===== src/rtl/usb_frame_pkg.sv =====
// Shared constants and state encoding for the FT245 frame transmitter.
package usb_frame_pkg;

  localparam logic [7:0] StartFlagDefault = 8'h5A;
  localparam logic [7:0] StopFlagDefault  = 8'hA5;

  typedef enum logic [5:0] {
    StIdle    = 6'b000001,
    StStart   = 6'b000010,
    StSeq     = 6'b000100,
    StPayload = 6'b001000,
    StStop    = 6'b010000,
    StDone    = 6'b100000
  } state_e;

endpackage


===== src/rtl/usb_tx_skid.sv =====
// Two-entry skid buffer between the FIFO read port and the FT output register.
module usb_tx_skid #(
  parameter int unsigned DATA_WIDTH = 8
) (
  input  logic                  clk,
  input  logic                  rst_n,
  input  logic                  push,
  input  logic [DATA_WIDTH-1:0] push_data,
  input  logic                  pop,
  output logic [DATA_WIDTH-1:0] head,
  output logic [1:0]            count
);

  logic [DATA_WIDTH-1:0] mem0_q, mem0_d, mem1_q, mem1_d;
  logic [1:0]            count_q, count_d;

  always_comb begin
    mem0_d  = mem0_q;
    mem1_d  = mem1_q;
    count_d = count_q;
    case ({push, pop})
      2'b10: begin
        if (count_q == 2'd0) mem0_d = push_data;
        else                 mem1_d = push_data;
        count_d = count_q + 2'd1;
      end
      2'b01: begin
        mem0_d  = mem1_q;
        count_d = count_q - 2'd1;
      end
      2'b11: begin
        // Simultaneous pop and push keeps occupancy; new data goes behind any remaining entry.
        if (count_q == 2'd1) begin
          mem0_d = push_data;
        end else begin
          mem0_d = mem1_q;
          mem1_d = push_data;
        end
      end
      default: ;
    endcase
  end

  always_ff @(posedge clk or negedge rst_n) begin
    if (!rst_n) begin
      mem0_q  <= '0;
      mem1_q  <= '0;
      count_q <= 2'd0;
    end else begin
      mem0_q  <= mem0_d;
      mem1_q  <= mem1_d;
      count_q <= count_d;
    end
  end

  assign head  = mem0_q;
  assign count = count_q;

endmodule


===== src/rtl/usb_frame_tx.sv =====
// Sequences START, payload drained from the sample FIFO, and STOP onto the FT245 write port.
// Define USB_FRAME_SEQ_EN to insert an 8-bit frame sequence byte after START.
module usb_frame_tx
  import usb_frame_pkg::*;
#(
  parameter int unsigned DATA_WIDTH  = 8,
  parameter int unsigned FRAME_BYTES = 40960,
  parameter logic [DATA_WIDTH-1:0] START_FLAG = DATA_WIDTH'(StartFlagDefault),
  parameter logic [DATA_WIDTH-1:0] STOP_FLAG  = DATA_WIDTH'(StopFlagDefault)
) (
  input  logic                  clk,
  input  logic                  rst_n,
  input  logic                  frame_rdy_i,
  output logic                  frame_done_o,
  output logic                  busy_o,
  output logic                  underrun_o,
  output logic                  fifo_ren_o,
  input  logic [DATA_WIDTH-1:0] fifo_rdata_i,
  input  logic                  fifo_empty_i,
  input  logic                  ft_txe_n_i,
  output logic                  ft_wr_n_o,
  output logic [DATA_WIDTH-1:0] ft_data_o
);

  localparam int unsigned CntW = $clog2(FRAME_BYTES + 1);
  localparam logic [CntW-1:0] FrameCnt = CntW'(FRAME_BYTES);
  localparam logic [CntW-1:0] CntOne   = CntW'(1);

  state_e                state_q, state_d;
  logic                  wr_n_q, wr_n_d;
  logic [DATA_WIDTH-1:0] data_q, data_d;
  logic [CntW-1:0]       rd_cnt_q, rd_cnt_d, tx_cnt_q, tx_cnt_d;
  logic                  ren_q, ren;
  logic                  underrun_q, underrun_d;
`ifdef USB_FRAME_SEQ_EN
  logic [7:0]            seq_q, seq_d;
`endif

  logic                  accept, load, take, avail, reading;
  logic                  skid_push, skid_pop;
  logic [DATA_WIDTH-1:0] skid_head, next_byte;
  logic [1:0]            skid_count;
  logic [2:0]            occ_next;

  usb_tx_skid #(
    .DATA_WIDTH(DATA_WIDTH)
  ) u_skid (
    .clk      (clk),
    .rst_n    (rst_n),
    .push     (skid_push),
    .push_data(fifo_rdata_i),
    .pop      (skid_pop),
    .head     (skid_head),
    .count    (skid_count)
  );

  assign accept    = !wr_n_q && !ft_txe_n_i;
  // Oldest byte is either in the skid buffer or arriving this cycle from the FIFO.
  assign avail     = (skid_count != 2'd0) || ren_q;
  assign next_byte = (skid_count != 2'd0) ? skid_head : fifo_rdata_i;
  assign reading   = (state_q == StStart) || (state_q == StSeq) || (state_q == StPayload);

  always_comb begin
    state_d    = state_q;
    wr_n_d     = wr_n_q;
    data_d     = data_q;
    tx_cnt_d   = tx_cnt_q;
    underrun_d = underrun_q;
    load       = 1'b0;
    take       = 1'b0;
`ifdef USB_FRAME_SEQ_EN
    seq_d      = seq_q;
`endif

    unique case (state_q)
      StIdle: begin
        if (frame_rdy_i) begin
          state_d    = StStart;
          wr_n_d     = 1'b0;
          data_d     = START_FLAG;
          underrun_d = 1'b0;
        end
      end
      StStart: begin
        if (accept) begin
`ifdef USB_FRAME_SEQ_EN
          state_d = StSeq;
          data_d  = DATA_WIDTH'(seq_q);
`else
          state_d = StPayload;
          load    = 1'b1;
`endif
        end
      end
      StSeq: begin
        if (accept) begin
          state_d = StPayload;
          load    = 1'b1;
        end
      end
      StPayload: begin
        if (accept) begin
          tx_cnt_d = tx_cnt_q + CntOne;
          if (tx_cnt_q + CntOne == FrameCnt) begin
            state_d = StStop;
            data_d  = STOP_FLAG;
          end else begin
            load = 1'b1;
          end
        end else if (wr_n_q) begin
          load = 1'b1;
        end
      end
      StStop: begin
        if (accept) begin
          state_d = StDone;
          wr_n_d  = 1'b1;
`ifdef USB_FRAME_SEQ_EN
          seq_d   = seq_q + 8'd1;
`endif
        end
      end
      StDone: begin
        if (!frame_rdy_i) begin
          state_d  = StIdle;
          tx_cnt_d = '0;
        end
      end
      default: state_d = StIdle;
    endcase

    if (load) begin
      if (avail) begin
        take   = 1'b1;
        data_d = next_byte;
        wr_n_d = 1'b0;
      end else begin
        wr_n_d = 1'b1;
      end
    end

    if (reading && fifo_empty_i && (rd_cnt_q < FrameCnt)) underrun_d = 1'b1;
  end

  // Arriving data bypasses the skid buffer when it is empty and the output is being refilled.
  assign skid_push = ren_q && !(take && (skid_count == 2'd0));
  assign skid_pop  = take && (skid_count != 2'd0);
  assign occ_next  = 3'(skid_count) + 3'(ren_q) - 3'(take);
  assign ren       = reading && (rd_cnt_q < FrameCnt) && !fifo_empty_i && (occ_next < 3'd2);

  always_comb begin
    rd_cnt_d = rd_cnt_q;
    if (state_q == StDone && !frame_rdy_i) rd_cnt_d = '0;
    else if (ren)                          rd_cnt_d = rd_cnt_q + CntOne;
  end

  always_ff @(posedge clk or negedge rst_n) begin
    if (!rst_n) begin
      state_q    <= StIdle;
      wr_n_q     <= 1'b1;
      data_q     <= '0;
      rd_cnt_q   <= '0;
      tx_cnt_q   <= '0;
      ren_q      <= 1'b0;
      underrun_q <= 1'b0;
    end else begin
      state_q    <= state_d;
      wr_n_q     <= wr_n_d;
      data_q     <= data_d;
      rd_cnt_q   <= rd_cnt_d;
      tx_cnt_q   <= tx_cnt_d;
      ren_q      <= ren;
      underrun_q <= underrun_d;
    end
  end

`ifdef USB_FRAME_SEQ_EN
  always_ff @(posedge clk or negedge rst_n) begin
    if (!rst_n) seq_q <= 8'd0;
    else        seq_q <= seq_d;
  end
`endif

  assign ft_wr_n_o    = wr_n_q;
  assign ft_data_o    = data_q;
  assign fifo_ren_o   = ren;
  assign frame_done_o = (state_q == StDone);
  assign busy_o       = (state_q != StIdle);
  assign underrun_o   = underrun_q;

endmodule


===== config.mk =====
export PLATFORM = ihp-sg13g2
export DESIGN_NAME = usb_frame_tx
export DESIGN_NICKNAME = d
export VERILOG_FILES = /design/src/rtl/usb_frame_pkg.sv /design/src/rtl/usb_tx_skid.sv /design/src/rtl/usb_frame_tx.sv
export SDC_FILE = /design/constraint.sdc
export NUM_CORES = 1
export LEC_CHECK = 0
export ABC_CLOCK_PERIOD_IN_PS = 2300
export BUFFER_PORTS_ARGS = -buffer_cell sg13g2_buf_2
export CORE_ASPECT_RATIO = 1.5
export CORE_MARGIN = 24
export CORE_UTILIZATION = 64
export CTS_CLUSTER_DIAMETER = 30
export DETAILED_ROUTE_END_ITERATION = 12
export GPL_TIMING_DRIVEN = 0
export PLACE_DENSITY = 0.9
export SLEW_MARGIN = 30
export SYNTH_ARGS = -nofsm -noshare
export SYNTH_HDL_FRONTEND = slang
export SYNTH_SLANG_ARGS = --single-unit
export TNS_END_PERCENT = 10

===== constraint.sdc =====
create_clock -name clk -period 2.3 [get_ports clk]
set_input_delay 0.23 -clock clk [delete_from_list [all_inputs] [get_ports clk]]
set_output_delay 0.23 -clock clk [all_outputs]
set_load 0.05 [all_outputs]

# Yosys cells after proc, flatten, opt, wreduce, memory -nomap -nowiden
# Index checks and enable logic that the tools add are counted.
dict set report totals {
  reg_bits 67
  inputBits 13
}
dict set report classes {
  addsub 6
  order_cmp 2
  n_eq_ne 23
  mux 40
  reduce_logical 35
}
# cell n
set ops {}
lappend ops {{$mux 8} 10}
lappend ops {{$mux 16} 4}
lappend ops {{$mux 6} 6}
lappend ops {{$add 16x1->16 const B} 2}
lappend ops {{$pmux 16 s2} 1}
lappend ops {{$pmux 8 s2} 2}
lappend ops {{$pmux 6 s5} 1}
lappend ops {{$pmux 8 s3} 1}
lappend ops {{$eq 16x16->1 const B} 1}
lappend ops {{$lt 16x16->1 const B} 1}
lappend ops {{$ne 2x2->1 const B} 7}
lappend ops {{$reduce_bool 2->1} 7}
lappend ops {{$mux 1} 12}
lappend ops {{$logic_and 1x1->1} 10}
lappend ops {{$reduce_and 3->1} 3}
lappend ops {{$eq 6x1->1 const B} 1}
lappend ops {{$eq 6x2->1 const B} 1}
lappend ops {{$eq 6x3->1 const B} 1}
lappend ops {{$eq 6x4->1 const B} 1}
lappend ops {{$eq 6x5->1 const B} 1}
lappend ops {{$eq 6x6->1 const B} 1}
lappend ops {{$ne 3x3->1 const B} 2}
lappend ops {{$ne 6x1->1 const B} 1}
lappend ops {{$reduce_and 6->1} 1}
lappend ops {{other kinds (16)} 28}

# Depth between registers and ports, before layout
# Gate-level depths: netlist of the first run.
dict set report depth {
  ltp_word 12
  mapped_depth 9
}

# By module
# Synthesis of the first run repeated with hierarchy kept, for this count alone.
dict set report hier_totals {
  cells_unflattened 428
  hier_area_um2 6993.7
}
# mod n_inst cells_per_inst area_per_inst_um2 seq_area_each_um2
set by_module_without_submodules {}
lappend by_module_without_submodules {usb_frame_tx 1 325 5134.6 2351.5}
lappend by_module_without_submodules {usb_tx_skid 1 103 1859.1 881.8}

# Least setup slack after synthesis of the first run
# Ideal clock, no wire load.
dict set report synth_timing {
  path_kind {reg2out}
  startpoint {reg tx_cnt_q[3]}
  endpoint {out fifo_ren_o}
  t_arrival_ns 1.300
  required_time_ns 2.070
  slack_ns 0.770
  path_stages_with_launch 8
  path_buffers 2
  cell_sequence {dfrbpq_1 > nand4_1 > nor3_2 > a21oi_1 > o21ai_1 > buf_2 > buf_2 > inv_1}
}
dict set report synth_between {
  elab_chain_len 9
}
# element line_no
set synth_rtl {}
lappend synth_rtl {{start, declared} usb_frame_tx.sv:32} ;# logic [CntW-1:0] rd_cnt_q, rd_cnt_d, tx_cnt_q, tx_cnt_d;
lappend synth_rtl {{start signal, assigned} usb_frame_tx.sv:171} ;# tx_cnt_q <= tx_cnt_d;
lappend synth_rtl {{$add 16x1->16} usb_frame_tx.sv:104} ;# if (tx_cnt_q + CntOne == FrameCnt) begin
lappend synth_rtl {{$eq 16x16->1} usb_frame_tx.sv:104}
lappend synth_rtl {{$mux 1} usb_frame_tx.sv:104}
lappend synth_rtl {{$mux 1} usb_frame_tx.sv:102} ;# if (accept) begin
lappend synth_rtl {{$pmux 1 s2} usb_frame_tx.sv:75} ;# unique case (state_q)
lappend synth_rtl {{$mux 1} usb_frame_tx.sv:132} ;# if (load) begin
lappend synth_rtl {{$sub 3x1->3} usb_frame_tx.sv:148} ;# assign occ_next = 3'(skid_count) + 3'(ren_q) - 3'(take);
lappend synth_rtl {{$lt 3x2->1} usb_frame_tx.sv:149} ;# assign ren = reading && (rd_cnt_q < FrameCnt) && !fifo_empty_i && (occ_next < 3'd2);
lappend synth_rtl {{$logic_and 1x1->1} usb_frame_tx.sv:149}
lappend synth_rtl {{end, declared} usb_frame_tx.sv:17} ;# output logic fifo_ren_o,
# No other way between the ends.

# Worst setup path after layout of the first run
dict set report layout_timing {
  startpoint {reg tx_cnt_q[2]}
  endpoint {out fifo_ren_o}
}
# Same word-level chain as after synthesis.

==> results of run 1 <==
stage by stage:
| step | instance area [um^2] | hold WS (ns) |
|---|---|---|
| after floorplan | 6280 | 0.263 |
| after global placement | 6510 | 0.275 |
| after detailed placement | 6680 | 0.281 |
| after CTS | 7170 | 0.0744 |
| after global routing | 7200 | 0.0641 |
| final | 7200 | 0.0827 |
critical path, delay by kind of cell, from the launching register on:
family / cells / cell delay, ns
and+or+nand+nor: 2 / 0.25
buffers and inverters: 8 / 0.88
DFF: 1 / 0.24
AOI/OAI and AO/OA: 2 / 0.24
cell usage after synthesis:
cell type,n
nor2b_1,10
nor4_1,2
a221oi_1,10
mux2_1,11
a21oi_1,17
nor4_2,1
mux2_2,1
nor2_2,1
nand2_1,27
nand3_1,20
nand4_1,8
buf_4,1
nor3_1,18
xnor2_1,5
and2_1,2
a22oi_1,15
or4_1,3
xor2_1,6
nand3b_1,3
or2_1,6
o21ai_1,43
nor3_2,2
nand2b_1,6
nor2_1,27
and3_1,1
buf_1,9
dfrbpq_1,66
a21o_1,7
buf_2,6
inv_1,35
or3_1,13
and4_1,1
final cells by class:
class,count,area [um^2],share of cell area
timing repair buffer,51,448,0.0623
multi-input combinational,266,2720,0.378
inverter,35,191,0.0265
buffer,16,134,0.0187
sequential,66,3230,0.449
clock buffer,17,392,0.0544
clock inverter,14,76.2,0.0106
cells by family (layout without fill, tap and decap cells):
group           after synthesis  count (layout)
mux                          12              12
buf+inv                      51             133
simple gates                151             151
xor+xnor                     11              11
compound gates               92              92
flops                        66              66
state kept, by name, summed over array words and instances (netlist names):
| signal | cells |
|---|---|
| state_q | 5 |
| ft_data_o | 8 |
| ren_q | 1 |
| tx_cnt_q | 16 |
| ft_wr_n_o | 1 |
| u_skid.head | 8 |
| u_skid.count | 2 |
| rd_cnt_q | 16 |
| u_skid.mem1_q | 8 |
| underrun_o | 1 |
power by group:
part / total [uW] / switching [uW] / internal [uW]
Clock: 882 / 340 / 542
Combinational: 89.7 / 57.9 / 31.7
Sequential: 1590 / 15.8 / 1580
Total: 2560 / 414 / 2150
worst max-delay path by stage:
stage,slack (ns),cells past startpoint,endpoint,start
after global routing,-0.02,12,fifo_ren_o,tx_cnt_q[3]
after CTS,0.003,12,fifo_ren_o,tx_cnt_q[3]
after floorplan,0.77,7,fifo_ren_o,tx_cnt_q[3]
final,0.11,12,fifo_ren_o,tx_cnt_q[2]
after global placement,0.45,8,fifo_ren_o,tx_cnt_q[2]
after detailed placement,0.14,11,fifo_ren_o,tx_cnt_q[2]
routing by layer:
metal / up-vias / global-route usage / part of all wire
Metal2: 1454 / 0.220 / 0.56
Metal1: 1562 / - / -
Metal5: - / 0 / 0.00095
Metal4: 2 / 0.00442 / 0.056
Metal3: 123 / 0.105 / 0.38
cell usage in the layout, fill, tap and decap left out, types with 15 or more instances in the layout:
cell type,instances
dfrbpq_1,66
inv_1,49
o21ai_1,43
buf_2,32
buf_1,31
nor2_1,27
nand2_1,27
nand3_1,20
nor3_1,18
a21oi_1,17
buf_8,17
a22oi_1,15
repair_timing:
item,4_1_cts,5_1_grt
setup endpoints to repair,1,1
gates resized for setup,3,4
setup buffers,2,1
pin swaps,0,2
==> load_flow_metrics.sql, run 1 <==
INSERT INTO impl_metrics (metric_group, metric, value, unit) VALUES
('critical_path', 'worstReg2RegEnd', 'rd_cnt_q[14]', ''),
('clock_tree', 'cts.hold.buffers_added', '0', ''),
('run_status', 'violations', 'max-fanout violations', ''),
('synthesis', 'syn_area', '6280', 'um^2'),
('cells_and_area', 'finalCoreUtilization', '0.762', ''),
('route', 'drt-total-wl', '11600', 'um'),
('floorplan', 'tapcells', '0', ''),
('floorplan', 'die_w', '129', 'um'),
('route', 'detailroute.via_count', '3141', ''),
('timing', 'max_freq', '458', 'MHz'),
('power', 'power_total', '2560', 'uW'),
('min_path', 'timing.hold.worst.class', 'in -> reg', ''),
('global_route', 'grt_first_pass_wirelength', '19200', 'um'),
('floorplan', 'floorplan.initialDensity', '0.665', ''),
('critical_path', 'critical_path.endpoint_type', 'output pin', ''),
('critical_path', 'critical-path-slowest-cell', 'dfrbpq_1', ''),
('floorplan', 'io_pins', '26', ''),
('critical_path', 'cp.required', '2.07', 'ns'),
('route', 'route.detailed.drc', '0', ''),
('run_status', 'status', 'complete, but fails checks', ''),
('cells_and_area', 'final.fill_count', '397', ''),
('critical_path', 'timing.critical_path.mode_cell', 'buf_2', ''),
('clock_tree', 'cts.path.max_buffers', '2', ''),
('placement', 'dpl.hpwl', '8360', 'um'),
('clock_tree', 'tritoncts.num_buffers', '17', ''),
('synthesis', 'yosysWarningCount', '1', ''),
('synthesis', 'post_synth_main_area_contributors', 'dfrbpq_1, o21ai_1, mux2_1', ''),
('global_route', 'grt_usage', '0.0792', ''),
('job', 'max_cap_violations', '0', ''),
('power', 'pwr_density_cell', '356', 'nW/um^2'),
('timing', 'timing.final.crit_share', '0.950', ''),
('critical_path', 'worstRegToRegCells', '6', ''),
('power', 'peakVddDrop', '0.00440', 'V'),
('cells_and_area', 'fraction_of_layout_cells_with_a_size_suffix_above_1', '0.125', ''),
('synthesis', 'synth_mux_area_frac', '0.0350', ''),
('timing', 'timing_worst_slew_pin_value', '0.357', 'ns'),
('synthesis', 'postSynthCellCount', '383', ''),
('critical_path', 'timing_worst_setup_path_type', 'reg -> out', ''),
('cells_and_area', 'final_net_count', '466', ''),
('synthesis', 'synth_compound_gate_area_share', '0.150', ''),
('cells_and_area', 'diodes', '0', ''),
('clock_tree', 'clock_sinks', '66', ''),
('cells_and_area', 'final_cells', '465', ''),
('timing', 'setup-violations-final', '0', ''),
('route', 'avgViaCountPerCell', '6.75', ''),
('timing', 'timing.final.hold_violations', '0', ''),
('critical_path', 'rrSetupSlack', '0.55', 'ns'),
('synthesis', 'synth_top_cell_area_share', '0.515', ''),
('timing', 'finalWorstSetupSlack', '0.115', 'ns'),
('clock_tree', 'tritoncts', 'done', ''),
('cells_and_area', 'layout-area-overhead-vs-synth', '14.6', '%'),
('clock_tree', 'clk_transition_reported_paths', '0.03', 'ns'),
('clock_tree', 'clkLatencyLatePin', '0.34', 'ns'),
('critical_path', 'reg2reg_from', 'rd_cnt_q[0]', ''),
('floorplan', 'fp.coreArea', '9450', 'um^2'),
('timing', 'fanout_violations', '1', ''),
('floorplan', 'floorplan_die_height', '169', 'um'),
('synthesis', 'synth-xor-area-share', '0.0254', ''),
('min_path', 'hold_path_startpoint', 'fifo_empty_i', ''),
('global_route', 'maximum_number_of_pins_on_one_net_before_global_route_repair', '17', ''),
('synthesis', 'postSynthNetCount', '396', ''),
('timing', 'finalWorstPathRequiredPeriod', '2.19', 'ns'),
('route', 'dr.first_iter.drc_count', '264', ''),
('synthesis', 'synth_simple_gate_area_frac', '0.223', ''),
('route', 'metal4WireLength', '649', 'um'),
('placement', 'place.gp.congestion', '0.462', ''),
('route', 'route.antenna.remaining_nets', '0', ''),
('placement', 'placed_cells_incl_taps', '431', ''),
('clock_tree', 'cts-root-buf', 'buf_4', ''),
('route', 'drt-metal2-wl', '6490', 'um'),
('synthesis', 'synth_comb_area_leader', 'simple AND/OR/NAND/NOR gates', '');
Note: power is estimated with default switching activity, not from simulation.
==> run 2, diff against run 1 <==
--- a/config.mk
+++ b/config.mk
@@ -5,15 +5,16 @@
 export SDC_FILE = /design/constraint.sdc
 export NUM_CORES = 1
 export LEC_CHECK = 0
-export ABC_CLOCK_PERIOD_IN_PS = 2300
+export ABC_AREA = 1
+export ABC_CLOCK_PERIOD_IN_PS = 2500
 export BUFFER_PORTS_ARGS = -buffer_cell sg13g2_buf_2
 export CORE_ASPECT_RATIO = 1.5
 export CORE_MARGIN = 24
-export CORE_UTILIZATION = 64
+export CORE_UTILIZATION = 60
 export CTS_CLUSTER_DIAMETER = 30
 export DETAILED_ROUTE_END_ITERATION = 12
 export GPL_TIMING_DRIVEN = 0
-export PLACE_DENSITY = 0.9
+export PLACE_DENSITY = 0.85
 export SLEW_MARGIN = 30
 export SYNTH_ARGS = -nofsm -noshare
 export SYNTH_HDL_FRONTEND = slang
==> constraint.sdc (replaced) <==
create_clock -name clk -period 2.5 [get_ports clk]
set_input_delay 0.25 -clock clk [delete_from_list [all_inputs] [get_ports clk]]
set_output_delay 0.25 -clock clk [all_outputs]
set_load 0.05 [all_outputs]
==> load_flow_metrics.sql, run 2 <==
INSERT INTO impl_metrics (metric_group, metric, value, unit) VALUES
('critical_path', 'cp.required', '2.25', 'ns'),
('min_path', 'min_delay_path_depth', '3', ''),
('synthesis', 'synth_cell_type_count', '28', ''),
('global_route', 'overflow', '0', ''),
('route', 'route.detailed.drc', '0', ''),
('power', 'pwr_density_cell', '489', 'nW/um^2'),
('synthesis', 'synth_flop_cell', 'dfrbpq_1', ''),
('min_path', 'hold_path_startpoint', 'fifo_empty_i', ''),
('min_path', 'timing.hold.worst.class', 'in -> reg', ''),
('clock_tree', 'cts.path.max_buffers', '2', ''),
('cells_and_area', 'final_common_cell', 'nand2_1', ''),
('clock_tree', 'htree_levels', '4', ''),
('timing', 'max_freq', '439', 'MHz'),
('synthesis', 'synth_top_cell_area_share', '0.501', ''),
('clock_tree', 'tritoncts', 'done', ''),
('critical_path', 'timing_worst_setup_path_type', 'reg -> out', ''),
('floorplan', 'die_w', '133', 'um'),
('critical_path', 'worstPathArrival', '2.03', 'ns'),
('timing', 'finalWorstPathRequiredPeriod', '2.28', 'ns'),
('run_status', 'status', 'complete, but fails checks', ''),
('clock_tree', 'cts.hold.buffers_added', '0', ''),
('placement', 'dpl.hpwl', '9280', 'um'),
('clock_tree', 'clk_transition_reported_paths', '0.03', 'ns'),
('floorplan', 'die_area', '23200', 'um^2'),
('synthesis', 'postSynthCellCount', '443', ''),
('global_route', 'grt_first_pass_wirelength', '19600', 'um'),
('synthesis', 'post_synth.cell_area_avg', '14.6', 'um^2'),
('cells_and_area', 'fraction_of_layout_cells_with_a_size_suffix_above_1', '0.131', ''),
('synthesis', 'postSynthNetCount', '456', ''),
('global_route', 'maximum_number_of_pins_on_one_net_before_global_route_repair', '17', ''),
('clock_tree', 'tritoncts.num_buffers', '17', ''),
('timing', 'grt_setup_unrepaired', 'no', ''),
('synthesis', 'post_synth_main_area_contributors', 'dfrbpq_1, nand2_1, o21ai_1', ''),
('cells_and_area', 'finalCoreUtilization', '0.727', ''),
('floorplan', 'fp.coreArea', '10200', 'um^2'),
('cells_and_area', 'final_cell_mix', 'nand2_1, inv_1, dfrbpq_1, buf_1, o21ai_1', ''),
('floorplan', 'number_of_cell_rows', '32', ''),
('timing', 'slew_viol_final', '0', ''),
('cells_and_area', 'final_net_count', '537', ''),
('route', 'drt-total-wl', '12000', 'um'),
('timing', 'setup_total_negative_slack', '0', 'ns'),
('floorplan', 'floorplan.initialDensity', '0.632', ''),
('timing', 'worst_case_clock_skew', '0.00545', 'ns'),
('route', 'detail_route.wl_per_cell', '22.3', 'um'),
('min_path', 'hold-path-endpoint', 'underrun_o', ''),
('placement', 'placement.io_buffers', '25', ''),
('route', 'avgViaCountPerCell', '6.24', ''),
('global_route', 'antenna_violations_before_repair', '0', ''),
('route', 'route.antenna.remaining_nets', '0', ''),
('timing', 'timing_worst_slew_pin_value', '0.402', 'ns'),
('synthesis', 'synth_top_cell_by_area', 'dfrbpq_1', ''),
('global_route', 'grt_pass1_vias', '3212', ''),
('synthesis', 'yosysWarningCount', '1', ''),
('route', 'detailroute.via_count', '3343', ''),
('clock_tree', 'clkLatencyLatePin', '0.34', 'ns'),
('synthesis', 'synth.yosys.seq_area_share', '0.501', ''),
('critical_path', 'cp_max_fo', '8', ''),
('timing', 'timing.final.crit_share', '0.910', ''),
('timing', 'finalWorstSetupSlack', '0.224', 'ns'),
('timing', 'fanout_violations', '1', ''),
('synthesis', 'syn_area', '6460', 'um^2'),
('placement', 'placement.setup.worst_slack', '0.438', 'ns'),
('run_status', 'violations', 'max-fanout violations', ''),
('floorplan', 'tapcells', '0', ''),
('route', 'dr.first_iter.drc_count', '246', ''),
('synthesis', 'netlist_top_cells_count', 'nand2_1, dfrbpq_1, inv_1', ''),
('critical_path', 'critical_path.endpoint_type', 'output pin', ''),
('route', 'drt_pre_antenna_iters', '5', ''),
('synthesis', 'yosys.cell_count.top_type', 'nand2_1', ''),
('timing', 'setup-violations-final', '0', ''),
('cells_and_area', 'largest_registers', 'rd_cnt_q x16, tx_cnt_q x16', ''),
('placement', 'place.gp.congestion', '0.481', ''),
('clock_tree', 'cts-root-buf', 'buf_4', ''),
('floorplan', 'floorplan_die_height', '175', 'um'),
('global_route', 'grt_usage', '0.0744', ''),
('critical_path', 'worstReg2RegEnd', 'u_skid.head[3]', ''),
('power', 'peakVddDrop', '0.0169', 'V'),
('timing', 'timing.final.hold_violations', '0', ''),
('power', 'power.static_leakage', '0.217', 'uW'),
('critical_path', 'reg2reg_from', 'tx_cnt_q[8]', ''),
('critical_path', 'startpoint_type', 'flip-flop', ''),
('critical_path', 'worstRegToRegCells', '14', ''),
('cells_and_area', 'final.fill_count', '478', ''),
('cells_and_area', 'layout-area-overhead-vs-synth', '15.0', '%'),
('cells_and_area', 'diodes', '0', ''),
('critical_path', 'rrSetupSlack', '0.61', 'ns'),
('job', 'max_cap_violations', '0', ''),
('floorplan', 'io_pins', '26', ''),
('synthesis', 'synth_seq_cells', '66', ''),
('clock_tree', 'clock_sinks', '66', ''),
('timing', 'slew_headroom', '0.840', '');
==> run 2: cell count changes after synthesis, sizes merged, moves of 10 or more <==
cell	change
mux2	-11
nor2	+15
nand2	+67
nand4	+12
or3	-13
nand3	+10
inv	+24
==> run 2: worst max-delay path by stage <==
stage,depth (start not counted),slack (ns),endpoint,startpoint
global route,14,0.01,fifo_ren_o,tx_cnt_q[6]
CTS,13,0.06,fifo_ren_o,state_q[0]
finish,12,0.22,fifo_ren_o,state_q[0]
detailed placement,13,0.44,fifo_ren_o,state_q[0]
floorplan,12,0.82,tx_cnt_q[11],state_q[0]
global placement,12,0.64,fifo_ren_o,state_q[0]
==> run 2: what timing repair did <==
action	CTS	global route
setup buffers	0	12
setup endpoints to repair	0	1
endpoints found under the hold margin	0	0
gates resized for setup	0	2
==> run 2: cell families (layout without fill, tap and decap cells) <==
kind of cell | after synthesis | in the layout | synth area share
xor gates and xnor gates | 15 | 15 | 0.0337
muxes | 1 | 1 | 0.00281
and+or+nand+nor | 218 | 218 | 0.287
DFF | 66 | 66 | 0.501
buffers and inverters | 68 | 161 | 0.0638
AOI/OAI and AO/OA | 75 | 75 | 0.112
==> run 2: power by group <==
part           total [uW]  internal (uW)  switching (uW)
combinational         881            306             576
clock                 807            499             308
sequential           1940           1820             120
total                3630           2630            1000
==> run 2: area by class of cell <==
| class | count | area, um^2 | area share |
|---|---|---|---|
| clock buffers | 17 | 392 | 0.0528 |
| plain buffers | 9 | 85.3 | 0.0115 |
| multi-input cells | 309 | 2810 | 0.379 |
| inverters | 59 | 327 | 0.0440 |
| clock inverters | 14 | 76.2 | 0.0103 |
| flip-flops and latches | 66 | 3230 | 0.435 |
| repair buffers | 62 | 503 | 0.0677 |
==> run 2: worst max-delay path, cell delays in order, from the launching register on <==
cell and delay, ns:
dfrbpq_1 0.19, inv_1 0.04, nor2_2 0.05, nand4_1 0.18
buf_1 0.13, nand2_1 0.09, nand2_1 0.10, nor2_1 0.31
nand2_2 0.18, buf_8 0.12, buf_2 0.11, inv_1 0.06
buf_4 0.13
==> run 2: metrics by stage <==
step	cell area, um^2	std cells	hold WS (ns)	total power (uW)
2_1_floorplan	6460	443	0.269	2520
3_3_place_gp	6680	468	0.278	2720
3_5_place_dp	6870	493	0.286	2790
4_1_cts	7330	524	0.106	3600
5_1_grt	7430	536	0.0968	3810
6_report	7430	536	0.115	3630
==> run 2: routing by layer <==
metal	GRT usage	vias to the layer above	routed length, um	part of all wire
Metal1	-	1697	-	-
Metal2	0.206	1522	6800	0.57
Metal3	0.101	124	4420	0.37
Metal4	0.00216	0	755	0.063
Metal5	0	-	0	0
==> run 3, diff against run 2 <==
--- a/config.mk
+++ b/config.mk
@@ -5,7 +5,6 @@
 export SDC_FILE = /design/constraint.sdc
 export NUM_CORES = 1
 export LEC_CHECK = 0
-export ABC_AREA = 1
 export ABC_CLOCK_PERIOD_IN_PS = 2500
 export BUFFER_PORTS_ARGS = -buffer_cell sg13g2_buf_2
 export CORE_ASPECT_RATIO = 1.5
==> load_flow_metrics.sql, run 3 (synthesis gave the netlist of run 1 again) <==
INSERT INTO impl_metrics (metric_group, metric, value, unit) VALUES
('global_route', 'antenna_violations_before_repair', '0', ''),
('route', 'avgViaCountPerCell', '6.58', ''),
('cells_and_area', 'layout-area-overhead-vs-synth', '14.0', '%'),
('power', 'pwr_density_cell', '329', 'nW/um^2'),
('critical_path', 'rrSetupSlack', '0.69', 'ns'),
('cells_and_area', 'final_net_count', '465', ''),
('critical_path', 'timing_worst_setup_path_type', 'reg -> out', ''),
('cells_and_area', 'final_cells', '464', ''),
('route', 'route.detailed.drc', '0', ''),
('power', 'power.static_leakage', '0.229', 'uW'),
('route', 'detailroute.via_count', '3055', ''),
('placement', 'placement.io_buffers', '25', ''),
('route', 'drt_pre_antenna_iters', '5', ''),
('critical_path', 'critPathLaunch', 'tx_cnt_q[2]', ''),
('run_status', 'status', 'complete, but fails checks', ''),
('timing', 'worst_case_clock_skew', '0.00463', 'ns'),
('route', 'dr.first_iter.drc_count', '255', ''),
('critical_path', 'worstRegToRegCells', '12', ''),
('critical_path', 'critical_path.endpoint', 'fifo_ren_o', ''),
('timing', 'grt_setup_unrepaired', 'no', ''),
('timing', 'timing.final.hold_violations', '0', ''),
('global_route', 'maximum_number_of_pins_on_one_net_before_global_route_repair', '17', ''),
('critical_path', 'cp.depth', '11', ''),
('clock_tree', 'htree_levels', '4', ''),
('job', 'max_cap_violations', '0', ''),
('critical_path', 'critical-path-slowest-cell', 'dfrbpq_1', ''),
('critical_path', 'timing.critical_path.max_delay_family', 'buffers and inverters', ''),
('floorplan', 'die_w', '132', 'um'),
('cells_and_area', 'diodes', '0', ''),
('timing', 'slew_viol_final', '0', ''),
('timing', 'setup_total_negative_slack', '0', 'ns'),
('route', 'route.antenna.remaining_nets', '0', ''),
('timing', 'fanout_violations', '1', ''),
('critical_path', 'worstReg2RegEnd', 'rd_cnt_q[11]', ''),
('timing', 'setup-violations-final', '0', ''),
('cells_and_area', 'largest_registers', 'rd_cnt_q x16, tx_cnt_q x16', ''),
('cells_and_area', 'final-seq-area', '3230', 'um^2'),
('floorplan', 'fp.coreArea', '10100', 'um^2'),
('cells_and_area', 'final.fill_count', '450', ''),
('timing', 'max_freq', '436', 'MHz'),
('floorplan', 'die_area', '22800', 'um^2'),
('route', 'detail_route.wl_per_cell', '24.1', 'um'),
('clock_tree', 'cts.hold.buffers_added', '0', ''),
('power', 'peakVddDrop', '0.00166', 'V'),
('global_route', 'overflow', '0', ''),
('cells_and_area', 'final_common_cell', 'dfrbpq_1', ''),
('critical_path', 'startpoint_type', 'flip-flop', ''),
('critical_path', 'critical_path.endpoint_type', 'output pin', ''),
('global_route', 'grt_pass1_vias', '2974', ''),
('floorplan', 'io_pins', '26', ''),
('global_route', 'grt_first_pass_wirelength', '18500', 'um'),
('clock_tree', 'clock_sinks', '66', ''),
('clock_tree', 'clkLatencyLatePin', '0.33', 'ns'),
('placement', 'dpl.hpwl', '8300', 'um'),
('cells_and_area', 'final_cell_mix', 'dfrbpq_1, inv_1, o21ai_1, buf_2, buf_1', ''),
('timing', 'slew_headroom', '0.857', ''),
('clock_tree', 'tritoncts.num_buffers', '17', ''),
('critical_path', 'worstPathArrival', '2.04', 'ns'),
('critical_path', 'cp.required', '2.25', 'ns'),
('placement', 'placed_cells_incl_taps', '432', ''),
('timing', 'timing.final.crit_share', '0.917', ''),
('clock_tree', 'cts-root-buf', 'buf_4', ''),
('timing', 'finalWorstPathRequiredPeriod', '2.29', 'ns'),
('clock_tree', 'tritoncts', 'done', ''),
('critical_path', 'timing.critical_path.mode_cell', 'buf_2', ''),
('global_route', 'grt_usage', '0.0717', ''),
('floorplan', 'number_of_cell_rows', '32', ''),
('run_status', 'violations', 'max-fanout violations', ''),
('critical_path', 'timing.critical_path.cells', 'nand4_1 -> nor3_2 -> buf_2 -> a21oi_1 -> o21ai_1 -> buf_2 -> buf_1 -> buf_2 -> buf_2 -> inv_1 -> buf_2', ''),
('critical_path', 'cp_max_fo', '8', ''),
('clock_tree', 'cts.path.max_buffers', '2', ''),
('floorplan', 'floorplan_die_height', '173', 'um'),
('cells_and_area', 'multi_input_logic_area', '2720', 'um^2'),
('critical_path', 'worst-path-buf-inv', '7', ''),
('route', 'drt-total-wl', '11200', 'um'),
('timing', 'timing_worst_slew_pin_value', '0.359', 'ns'),
('critical_path', 'reg2reg_from', 'state_q[3]', ''),
('cells_and_area', 'fraction_of_layout_cells_with_a_size_suffix_above_1', '0.121', ''),
('cells_and_area', 'finalCoreUtilization', '0.709', ''),
('clock_tree', 'clk_transition_reported_paths', '0.03', 'ns'),
('floorplan', 'floorplan.initialDensity', '0.622', ''),
('min_path', 'timing.hold.worst.class', 'in -> reg', ''),
('floorplan', 'tapcells', '0', ''),
('critical_path', 'cpPeakStageDelay', '0.22', 'ns'),
('placement', 'place.gp.congestion', '0.491', '');
run 3: changes by cell type in the layout (fill, tap and decap cells not counted), moves of 7 or more:
cell	change
mux2_1	+10
nand2_1	-58
a221oi_1	+7
nand2_2	-9
a21oi_1	-7
nand4_1	-12
buf_1	-10
nor2_1	-8
or3_1	+13
nor2_2	-7
nand3_1	-10
inv_1	-21
run 3: worst min-delay path by stage:
stage / slack, ns / endpoint / cells past startpoint / start
final: 0.12 / u_skid.mem1_q[6] / 2 / fifo_rdata_i[6]
after global routing: 0.08 / u_skid.mem1_q[6] / 2 / fifo_rdata_i[6]
after CTS: 0.10 / u_skid.head[7] / 3 / fifo_rdata_i[7]
after detailed placement: 0.28 / tx_cnt_q[11] / 2 / tx_cnt_q[11]
after global placement: 0.27 / ft_data_o[6] / 2 / ft_data_o[6]
after floorplan: 0.26 / tx_cnt_q[11] / 2 / tx_cnt_q[11]
run 3: cell type report:
class                   instances  share of cell area
multi-input cells             266               0.380
inverters                      35              0.0266
clock buffers                  17              0.0547
repair buffers                 50              0.0575
clock inverters                14              0.0106
flip-flops and latches         66               0.451
plain buffers                  16              0.0187
run 3: power by group:
group / total (uW) / switching [uW] / internal, uW
sequential: 1460 / 14.0 / 1450
clock: 811 / 312 / 499
combinational: 82.0 / 52.5 / 29.4
run 3: repair_timing:
action	in CTS	in global routing
gates resized for setup	0	2
pin swaps	1	1
setup endpoints to repair	1	1
setup buffers	1	0
run 3: layer usage:
| metal | vias to the layer above | track usage | routed length [um] |
|---|---|---|---|
| Metal5 | - | 0 | 0 |
| Metal4 | 0 | 0.00317 | 640 |
| Metal3 | 118 | 0.0924 | 4200 |
| Metal2 | 1387 | 0.204 | 6350 |
| Metal1 | 1550 | - | - |
run 3: through the flow:
| stage | worst slack [ns] | instance area [um^2] | total power [uW] | hold slack [ns] |
|---|---|---|---|---|
| 3_5_place_dp | 0.367 | 6680 | 1560 | 0.277 |
| 4_1_cts | 0.0469 | 7160 | 2370 | 0.102 |
| 5_1_grt | 0.0186 | 7160 | 2440 | 0.0806 |
| 2_1_floorplan | 0.950 | 6280 | 1520 | 0.263 |
| 6_report | 0.207 | 7160 | 2360 | 0.116 |
| 3_3_place_gp | 0.637 | 6510 | 1550 | 0.274 |
